## config.mk

```make
export PLATFORM = asap7
export DESIGN_NAME = alu_acc
export DESIGN_NICKNAME = d
export VERILOG_FILES = /design/src/rtl/alu_acc.sv
export SDC_FILE = /design/constraint.sdc
export NUM_CORES = 1
export LEC_CHECK = 0
export BUFFER_PORTS_ARGS = -buffer_cell BUFx4_ASAP7_75t_R
export CELL_PAD_IN_SITES_DETAIL_PLACEMENT = 0
export CELL_PAD_IN_SITES_GLOBAL_PLACEMENT = 1
export CORE_ASPECT_RATIO = 1.75
export CORE_UTILIZATION = 35
export CORNER = BC
export CTS_BUF_LIST = BUFx8_ASAP7_75t_R
export CTS_CLUSTER_SIZE = 40
export DETAILED_ROUTE_END_ITERATION = 10
export HOLD_SLACK_MARGIN = 2.0
export PLACE_DENSITY = 0.63
export SYNTH_ARGS = -nofsm -noshare
export SYNTH_HDL_FRONTEND = slang
export SYNTH_SLANG_ARGS = --single-unit
```

## constraint.sdc

```tcl
# times in ps, capacitances in fF
create_clock -name clk -period 630 [get_ports clk]
set_input_delay 31.5 -clock clk [delete_from_list [all_inputs] [get_ports clk]]
set_output_delay 31.5 -clock clk [all_outputs]
set_load 0.5 [all_outputs]
```

## src/rtl/alu_acc.sv

```systemverilog
// alu_acc: small ALU with an iterative shift-add multiplier and a MAC
// accumulator behind valid/ready handshakes on both sides.
//
// Ports:
//   clk        rising-edge clock
//   rst_n      synchronous active-low reset
//   in_valid   operation presented on sel/a/b
//   in_ready   block is idle and can accept an operation
//   sel        opcode: ADD SUB MUL AND OR XOR MAC CLR
//   a, b       unsigned W-bit operands
//   out_valid  result held on out/ovf
//   out_ready  consumer takes the result
//   out        registered 2W-bit result
//   ovf        MAC accumulator wrapped (valid with out_valid)

module alu_acc #(
   parameter int W   = 4,
   parameter int OPW = 3
) (
   input  logic           clk,
   input  logic           rst_n,
   input  logic           in_valid,
   output logic           in_ready,
   input  logic [OPW-1:0] sel,
   input  logic [W-1:0]   a,
   input  logic [W-1:0]   b,
   output logic           out_valid,
   input  logic           out_ready,
   output logic [2*W-1:0] out,
   output logic           ovf
);

   localparam int CW = $clog2(W + 1);

   localparam logic [OPW-1:0] OP_ADD = 3'b000;
   localparam logic [OPW-1:0] OP_SUB = 3'b001;
   localparam logic [OPW-1:0] OP_MUL = 3'b010;
   localparam logic [OPW-1:0] OP_AND = 3'b011;
   localparam logic [OPW-1:0] OP_OR  = 3'b100;
   localparam logic [OPW-1:0] OP_XOR = 3'b101;
   localparam logic [OPW-1:0] OP_MAC = 3'b110;
   localparam logic [OPW-1:0] OP_CLR = 3'b111;

   typedef enum logic [1:0] {
      IDLE = 2'd0,
      MUL  = 2'd1,
      DONE = 2'd2
   } state_t;

   state_t           state_q, state_d;
   logic [OPW-1:0]   op_q, op_d;
   logic [2*W-1:0]   out_q, out_d;
   logic             ovf_q, ovf_d;
   logic [2*W-1:0]   acc_q, acc_d;
   logic [2*W-1:0]   prod_q, prod_d;
   logic [2*W-1:0]   mcand_q, mcand_d;
   logic [W-1:0]     mplr_q, mplr_d;
   logic [CW-1:0]    cnt_q, cnt_d;

   logic [2*W-1:0]   a_x, b_x;
   logic [2*W-1:0]   step;
   logic [2*W:0]     mac;
   logic [2*W-1:0]   alu;
   logic             is_mul;

   assign a_x = {{W{1'b0}}, a};
   assign b_x = {{W{1'b0}}, b};

   // Single-cycle result, evaluated from the operands at the accept edge.
   always_comb begin
      alu = '0;
      unique case (1'b1)
         (sel == OP_ADD): alu = a_x + b_x;
         (sel == OP_SUB): alu = a_x - b_x;
         (sel == OP_AND): alu = a_x & b_x;
         (sel == OP_OR):  alu = a_x | b_x;
         (sel == OP_XOR): alu = a_x ^ b_x;
         default:         alu = '0;
      endcase
   end

   assign is_mul = (sel == OP_MUL) || (sel == OP_MAC);

   // One multiplier bit per cycle; the last step's sum is the product.
   assign step = prod_q + (mplr_q[0] ? mcand_q : '0);
   assign mac  = {1'b0, acc_q} + {1'b0, step};

   always_comb begin
      state_d = state_q;
      op_d    = op_q;
      out_d   = out_q;
      ovf_d   = ovf_q;
      acc_d   = acc_q;
      prod_d  = prod_q;
      mcand_d = mcand_q;
      mplr_d  = mplr_q;
      cnt_d   = cnt_q;
      unique case (state_q)
         IDLE: begin
            if (in_valid) begin
               op_d = sel;
               if (is_mul) begin
                  state_d = MUL;
                  prod_d  = '0;
                  mcand_d = a_x;
                  mplr_d  = b;
                  cnt_d   = '0;
               end else begin
                  state_d = DONE;
                  out_d   = alu;
                  ovf_d   = 1'b0;
                  if (sel == OP_CLR) begin
                     acc_d = '0;
                  end
               end
            end
         end
         MUL: begin
            prod_d  = step;
            mcand_d = mcand_q << 1;
            mplr_d  = mplr_q >> 1;
            cnt_d   = cnt_q + 1'b1;
            if (cnt_q == CW'(W - 1)) begin
               state_d = DONE;
               if (op_q == OP_MAC) begin
                  out_d = mac[2*W-1:0];
                  ovf_d = mac[2*W];
                  acc_d = mac[2*W-1:0];
               end else begin
                  out_d = step;
                  ovf_d = 1'b0;
               end
            end
         end
         DONE: begin
            if (out_ready) begin
               state_d = IDLE;
            end
         end
         default: state_d = IDLE;
      endcase
   end

   always_ff @(posedge clk) begin
      if (!rst_n) begin
         state_q <= IDLE;
         op_q    <= OP_ADD;
         out_q   <= '0;
         ovf_q   <= 1'b0;
         acc_q   <= '0;
         prod_q  <= '0;
         mcand_q <= '0;
         mplr_q  <= '0;
         cnt_q   <= '0;
      end else begin
         state_q <= state_d;
         op_q    <= op_d;
         out_q   <= out_d;
         ovf_q   <= ovf_d;
         acc_q   <= acc_d;
         prod_q  <= prod_d;
         mcand_q <= mcand_d;
         mplr_q  <= mplr_d;
         cnt_q   <= cnt_d;
      end
   end

   assign in_ready  = (state_q == IDLE);
   assign out_valid = (state_q == DONE);
   assign out       = out_q;
   assign ovf       = ovf_q;

endmodule

```

==> run metrics, run 1 <==
Hold Buf Count CTS 0; max cap viols 0; Die Y roughly 18 um; ranking of synthesized cells by area DFFHQNx1 (26%), AND2x2 (5.5%), AND3x1 (5.0%); crit path DAT ~500 ps; CTS tree done; routed wl M3 ~680 um; slowest stage delay, CP 83 ps; CTS Buffer Depth 2; count leader, synth INVx1; leading area contributor after synthesis DFFHQNx1; Core ar. ~140 sq um; die area between 150 and 200 sq um; RSZ-0062 raised after global routing no; Via-to-Cell Ratio ~6.7; # fillers approximately 770; Clock Skew between 2 and 3 ps; Initial DRC Count 76; via count about 3,600; Slowest-stage cell, CP FAx1; Main synth FF type DFFHQNx1; logic depth of the worst register-to-register path 15; # setup viols final 0; Starting Density between 30% and 40%; Worst Hold Class in -> reg; global-route wire length before repair ~1800 um; share of layout cells above drive strength 1 35.38%; Leakage Power roughly 35 nW; Fin. Hold Viols 0; Yosys top cell area share between 20 and 30%; Post-CTS Setup Bufs 0; gr ovfl total 0; slew at the pin with the worst max-slew slack roughly 210 ps; CP Class reg -> reg; Chip Width roughly 11 um; WL per Instance roughly 2.1 um; Final #Nets ~450; I/O pins 26; main combinational cell family by area after synthesis simple AND/OR/NAND/NOR gates; CTS Buf Count 5; Final HPWL DP slightly above 800 um; simple-gate share of the synthesized area 26.98%; PostCTS Resize Cnt 0; mapped cell area roughly 51 sq um; worst vdd ir about 1500 uV; row cnt 58; vias in the first global route around 3,600; IO buf count 25; Critical Path Most Common Cell FAx1; worst slack, placed approximately 150 ps; final slew viol count 0; Area Growth Syn to Fin 9.272%; fraction of registers with async set/reset 0%; Post-DRT Antenna Nets 0; TritonCTS Sinks between 40 and 50; maximum level of the CTS H-tree 2; Cells after Synth 418; DR pass1 iterations 4; setup_tns 0 ps; synth unique cells 43; Seq cells post-synth 45; highest routing layer actually used M5; Antenna diodes 0; wire length on M2 between 300 and 400 um; Root Driver BUFx8; FMAX approximately 2100 MHz; DRC viols 0; post-synthesis average cell area between 0.1 and 0.15 sq um; total track usage between 7 and 8%; worst-path cell chain OR3x1 > INVx1 > FAx1 > FAx1 > INVx1 > FAx1 > FAx1 > INVx1 > AND3x1 > NAND3x1 > AO32x2 > AND3x2 > NOR2x1 > AND5x1 > OA21x2; post-synthesis adder-cell area fraction roughly 5%; CP required between 600 and 700 ps; syn nets about 440; total wire length 1115 um; largest net degree at the start of global routing between 40 and 50; Compound-Gate Fraction of Synth Area between 20% and 30%; final worst slack about 160 ps; worst hold stages 2; Ys Warns 1; status finished clean; Skew-Pair Late Insertion Delay just under 40 ps; Synth top cells by count INVx1 (48), DFFHQNx1 (45), AND2x2 (32); crit path time final 471.5 ps; crit share post-route 74.84%; relative slew slack 33.92%; CP max FO 5; Clock transition at path regs between 10 and 15 ps; nature of the critical path endpoint flop; fraction of synthesized cell area in xor and xnor cells about 6.4%; Power per Cell Area around 4600 nW/um^2; WL M4 37 um; Seq/Total Area, Yosys around a quarter; Startpoint Class flop; GP Congestion approximately 0.56
[flip-flops by register name, indices dropped and copies added (netlist names)]
register,cells
out,8
acc_q,8
state_q,2
ovf,1
prod_q,8
mcand_q,8
op_q,3
mplr_q,4
cnt_q,3
[metal layers]
| layer | vias up | track usage (%) |
|---|---|---|
| M1 | 1436 | - |
| M2 | 2056 | 12.10 |
| M3 | 104 | 18.13 |
| M4 | 19 | 0.8956 |
| M5 | 0 | 2.194 |
| M6 | 0 | 0 |
| M7 | - | 0 |
[per-stage QoR]
step	hold slack, ps	util (%)	power (mW)	std cells	cell area, sq um
global placement	48.76	38.42	0.1807	532	54.25
finish	21.04	39.18	0.2567	540	55.33
detailed placement	48.57	38.42	0.1809	532	54.25
global route	20.10	39.18	0.2634	540	55.33
CTS	20.46	39.18	0.2593	540	55.33
floorplan	42.58	-	0.1679	418	50.64
[path summary, 6_finish.rpt]
check              from  slack [ps]          to
max          mcand_q[0]         159    acc_q[6]
min                b[0]          21   mplr_q[0]
max reg2reg  mcand_q[0]         159    acc_q[6]
min reg2reg  mcand_q[6]          49  mcand_q[7]
[logic make-up after synthesis]
family	after synthesis
and+or+nand+nor	147
AOI/OAI and AO/OA	115
buffers and inverters	76
DFF	45
xor gates and xnor gates	20
adders and majority gates	15
[area by class of cell]
cell class	instances	area, sq um	share of cell area [%]
timing repair buffer	26	2.639	4.769
clock buffer	5	0.8748	1.581
sequential	45	13.12	23.72
inverter	48	2.100	3.794
multi-input combinational	297	33.01	59.66
clock inverter	3	0.2041	0.3689
tap	116	3.383	6.113
[placed cells by master (no fill, tap or decap), drive strengths merged, types with 9 or more instances in the layout]
| master | count |
|---|---|
| AO21 | 19 |
| INV | 51 |
| AND2 | 32 |
| NOR2 | 17 |
| OA21 | 23 |
| BUF | 31 |
| AND3 | 30 |
| NAND2 | 13 |
| DFFHQN | 45 |
| OA211 | 18 |
| OR2 | 9 |
| AOI21 | 13 |
| OAI21 | 17 |
| OR3 | 25 |
| XNOR2 | 16 |
[report_power, final]
group	total, mW	switching, mW	internal (mW)
Sequential	0.118	0.00375	0.114
Combinational	0.0587	0.0295	0.0291
Clock	0.0800	0.0417	0.0383
[critical path: cells and delay by family, from the launching register on]
kind / cells / cell delay, ps
and+or+nand+nor: 6 / 119
DFF: 1 / 47
buffers and inverters: 3 / 51
adders and majority gates: 4 / 196
AOI/OAI and AO/OA: 2 / 50
No activity file was read; power rests on OpenSTA's default activity.
==> run 2, diff against run 1 <==
- clock period: 630 -> 493 ps (I/O delays scaled with it)
==> run metrics, run 2 (synthesis gave the netlist of run 1 again) <==
Starting Density 35.86% (unchanged); FMAX 2129 MHz (+0.36%); DR pass1 iterations 4 (unchanged); CTS tree done; Critical Path Most Common Cell FAx1; Comb pwr share 23.0% (about the same); row cnt 58 (unchanged); post-route cell area 55.33 sq um (unchanged); CP required 524 ps (-138 ps); CP max FO 5 (unchanged); slowest stage delay, CP 83 ps (about the same); Placed Cells incl. Taps 532 (unchanged); DP Area 54.25 sq um (unchanged); RSZ-0062 raised after global routing no; Post-CTS Setup Bufs 0 (unchanged); share of layout cells above drive strength 1 35.38% (unchanged); Slowest-stage cell, CP FAx1; maximum level of the CTS H-tree 2 (unchanged); relative slew slack 33.14% (-0.77 points); switching share of power 28.91% (-0.28 points); CP Class reg -> reg; Final #Nets 446 (unchanged); Fin. Hold Viols 0 (unchanged); Fin Hold WS 14.92 ps (-6.118 ps); Skew-Pair Late Insertion Delay 38 ps (about the same); global-route wire length before repair 1785 um (+0.17%); gr ovfl total 0 (unchanged); routed wl M3 679 um (-0.44%); Chip Width 11.09 um (unchanged); crit share post-route 95.29% (+20 points); worst-path cell chain OR3x1 > INVx1 > FAx1 > FAx1 > INVx1 > FAx1 > FAx1 > INVx1 > AND3x1 > NAND3x1 > AO32x2 > AND3x2 > NOR2x1 > AND5x1 > OA21x2; clock share of power 30.8% (-0.3 points); Power per Cell Area 5907 nW/um^2 (+27%); Die Y 17.91 um (unchanged); worst vdd ir 2087 uV (+42%); total wire length 1120 um (+0.45%); Via-to-Cell Ratio 6.648 (-0.69%); crit path DAT 500 ps (-3 ps); Final HPWL DP 842.2 um (+1.5%); vias in the first global route 3,505 (-2.9%); Worst Hold Class in -> reg; DRC viols 0 (unchanged); most common cell after layout, fill and taps aside INVx1; Core ar. 141.2 sq um (unchanged); post-layout util 39.18% (unchanged); Initial DRC Count 83 (+9.2%); WL per Instance 2.074 um (+0.45%); Startpoint Class flop; Final Instance Count excl. Fillers 540 (unchanged); setup_tns 0 ps (unchanged); total track usage 7.064% (+0.016 points); GP Congestion 0.5484 (-2.1%); most frequent cells in the layout INVx1 (48), DFFHQNx1 (45), AND2x2 (32); IO buf count 25 (unchanged); CTS Buf Count 5 (unchanged); Flop pwr share 46.2% (+0.2 points); status finished clean; Area Growth Syn to Fin 9.272% (unchanged); final slew viol count 0 (unchanged); CTS Buffer Depth 2 (unchanged); CP top delay family adder cells; Sw Pwr 0.09451 mW (+26%); nature of the critical path endpoint flop; die area 198.7 sq um (unchanged); largest net degree at the start of global routing 47 (unchanged); Int Pwr 0.2323 mW (+28%); Post-DRT Antenna Nets 0 (unchanged); WL M4 33 um (-11%); Clock Skew 2.641 ps (-0.02242 ps); slew at the pin with the worst max-slew slack 213.9 ps (+2.469 ps); Hold Buf Count CTS 0 (unchanged); Clock transition at path regs 14 ps (about the same); highest routing layer actually used M5; wire length on M2 381 um (+3.8%); # setup viols final 0 (unchanged); via count 3,590 (-0.69%); CP Buf/Inv Count 3 (unchanged); Root Driver BUFx8; max cap viols 0 (unchanged); TritonCTS Sinks 45 (unchanged); Leakage Power 35.38 nW (unchanged); PostCTS Resize Cnt 0 (unchanged); crit path time final 469.8 ps (-1.681 ps); Antenna diodes 0 (unchanged); I/O pins 26 (unchanged)
==> run 2: cell counts in the layout (fill, tap and decap cells not counted) <==
No cell type changed its count.
==> run 2: final cells by class <==
cell class	count	area [sq um]
multi-input cells	297	33.01
clock inverters	3	0.2041
flip-flops and latches	45	13.12
inverters	48	2.100
clock buffers	5	0.8748
repair buffers	26	2.639
well taps	116	3.383
fillers	748	85.89
==> run 2: per-stage QoR <==
step	setup slack [ps]	total power [mW]
final	23.22	0.3269
after global routing	1.672	0.3374
after CTS	23.72	0.3298
after detailed placement	19.65	0.2311
after global placement	24.99	0.2311
after floorplan	39.77	0.2146
==> run 2: worst paths after layout <==
kind / endpoint / start / slack (ps) / depth (start not counted)
worst max register to register: acc_q[6] / mcand_q[0] / 23 / 15
worst min register to register: mcand_q[7] / mcand_q[6] / 50 / 2
worst min-delay path: mplr_q[0] / b[0] / 15 / 2
worst max-delay path: acc_q[6] / mcand_q[0] / 23 / 15
==> run 2: power groups by stage <==
stage               registers [mW]  logic (mW)  clock network, mW
floorplan                    0.154      0.0603                  0
finish                       0.151      0.0750              0.101
detailed placement           0.156      0.0754                  0
global placement             0.156      0.0753                  0
global route                 0.151      0.0786              0.107
CTS                          0.151      0.0756              0.103
==> run 2: metal layers <==
metal / global-route usage [%] / vias up
M1: - / 1436
M2: 12.63 / 2038
M3: 17.80 / 96
M4: 1.038 / 20
M5: 1.989 / 0
M6: 0 / 0
M7: 0 / -
==> run 3, diff against run 2 <==
- CORE_ASPECT_RATIO: 1.75 -> 1.1
- SETUP_SLACK_MARGIN: unset -> 20.0
==> run metrics, run 3 (synthesis gave the netlist of run 1 again) <==
status finished clean; Hold Buf Count CTS 0 (unchanged); crit share post-route 86.07% (-9.2 points); crit path time final 424.3 ps (-45.46 ps); CTS tree done; largest net degree at the start of global routing 47 (unchanged); Final #Nets 448 (+0.45%); Skew-Pair Late Insertion Delay 38 ps (about the same); Worst Hold Class in -> reg; Antenna diodes 0 (unchanged); CP Class reg -> reg; die area 196.8 sq um (-0.92%); setup_tns 0 ps (unchanged); Hold Crit Start b[0]; via count 3,611 (+0.58%); DRC viols 0 (unchanged); CTS Buf Count 5 (unchanged); global-route wire length before repair 1665 um (-6.7%); Startpoint Class flop; crit path DAT 455 ps (-45 ps); Fin. Hold Viols 0 (unchanged); Critical Path Most Common Cell FAx1; Power per Cell Area 5945 nW/um^2 (+0.64%); TritonCTS Sinks 45 (unchanged); Reg2Reg Setup Slack 69 ps (+45 ps); Clock Skew 2.028 ps (-0.6127 ps); GP Congestion 0.5389 (-1.7%); FMAX 2357 MHz (+11%); Leakage Power 35.68 nW (+0.86%); nature of the critical path endpoint flop; Area Growth Syn to Fin 8.236%; Critical Path Sink acc_q[6]; worst vdd ir 1613 uV (-23%); CP Depth 15 (unchanged); max cap viols 0 (unchanged); most frequent cells in the layout INVx1 (48), DFFHQNx1 (45), AND2x2 (32); Final Instance Count excl. Fillers 518 (-4.1%); Via-to-Cell Ratio 6.971 (+4.9%); slew at the pin with the worst max-slew slack 208.4 ps (-5.557 ps); Final HPWL DP 744.4 um (-12%); row cnt 46 (-21%); Placed Cells incl. Taps 508 (-4.5%); relative slew slack 34.88% (+1.7 points); vias in the first global route 3,348 (-4.5%); CTS Buffer Depth 2 (unchanged); CP top delay family simple AND/OR/NAND/NOR gates; DP Area 53.55 sq um (-1.3%); final slew viol count 0 (unchanged); Post-CTS Setup Bufs 0 (unchanged); total wire length 1045 um (-6.7%); CP max FO 5 (unchanged); Core ar. 141.5 sq um (+0.21%); share of layout cells above drive strength 1 35.68% (+0.30 points); most common cell after layout, fill and taps aside INVx1; crit path launch mcand_q[0]; Chip Width 13.47 um (+21%); IO buf count 25 (unchanged); gr ovfl total 0 (unchanged); Clock transition at path regs 14 ps (about the same); Starting Density 35.78% (-0.074 points); RSZ-0062 raised after global routing no; maximum level of the CTS H-tree 2 (unchanged); I/O pins 26 (unchanged); slowest stage delay, CP 47 ps (-36 ps); Slowest-stage cell, CP DFFHQNx1; PostCTS Resize Cnt 0 (unchanged); # setup viols final 0 (unchanged); Worst R2R End acc_q[6]; WL per Instance 2.017 um (-2.7%); post-route cell area 54.81 sq um (-0.95%); worst-path cell chain OR3x1 > INVx1 > FAx1 > XNOR2x2 > XNOR2x2 > FAx1 > FAx1 > INVx1 > AND3x1 > NAND3x1 > AO32x2 > AND3x2 > NOR2x1 > AND5x1 > OA21x2; Root Driver BUFx8; launch point of the worst reg-to-reg path mcand_q[0]; logic depth of the worst register-to-register path 15 (unchanged); CP Buf/Inv Count 2 (-1); Die Y 14.62 um (-18%); DR pass1 iterations 4 (unchanged); Initial DRC Count 50 (-40%); CP required 524 ps (about the same); total track usage 6.772% (-0.29 points); Post-DRT Antenna Nets 0 (unchanged)
-- run 3: changes by cell type in the layout (fill, tap and decap cells not counted), sizes merged --
cell / delta
BUF: +2
-- run 3: power by group --
group	switching (mW)	internal, mW
Combinational	0.0372	0.0373
Sequential	0.00481	0.146
Clock	0.0515	0.0486
Total	0.0935	0.232
-- run 3: area by class of cell --
| type | count | area (sq um) |
|---|---|---|
| Inverter | 48 | 2.100 |
| Sequential cell | 45 | 13.12 |
| Clock buffer | 5 | 0.8748 |
| Timing Repair Buffer | 28 | 2.814 |
| Clock inverter | 3 | 0.2041 |
| Multi-Input combinational cell | 297 | 33.01 |
| Fill cell | 737 | 86.71 |
| Tap cell | 92 | 2.683 |
-- run 3: metrics by stage --
step	util (%)	hold slack (ps)	power, mW	setup WS, ps
CTS	38.61	13.15	0.3288	23.61
global placement	37.84	49.95	0.2306	23.76
finish	38.73	15.13	0.3258	68.68
floorplan	-	35.73	0.2146	39.77
global route	38.73	14.55	0.3360	53.91
detailed placement	37.84	49.20	0.2306	19.87
-- run 3: how the worst min path moves through the flow --
stage                 end  slack [ps]  depth (start not counted)
6_report        mplr_q[0]          15                          2
3_3_place_gp       out[4]          50                          2
2_1_floorplan  mcand_q[1]          36                          1
3_5_place_dp       out[4]          49                          2
4_1_cts         mplr_q[0]          13                          2
5_1_grt         mplr_q[0]          15                          2
-- run 3: worst reg2reg max path: stages, from the launching register on --
cell      delay [ps]
DFFHQNx1          47
OR3x1             29
INVx1             17
FAx1              27
XNOR2x2           28
XNOR2x2           31
FAx1              43
FAx1              38
INVx1             18
AND3x1            23
NAND3x1            8
AO32x2            34
AND3x2            19
NOR2x1             9
AND5x1            30
OA21x2            16
-- run 3: metal layers --
layer	wire (um)	vias to the layer above	track usage (%)	part of all wire, %
M3	530	98	14.01	51
M1	-	1440	-	-
M5	24	0	2.223	2.3
M6	0	0	0	0
M4	44	16	1.512	4.2
M2	446	2057	15.03	43
M7	0	-	0	0
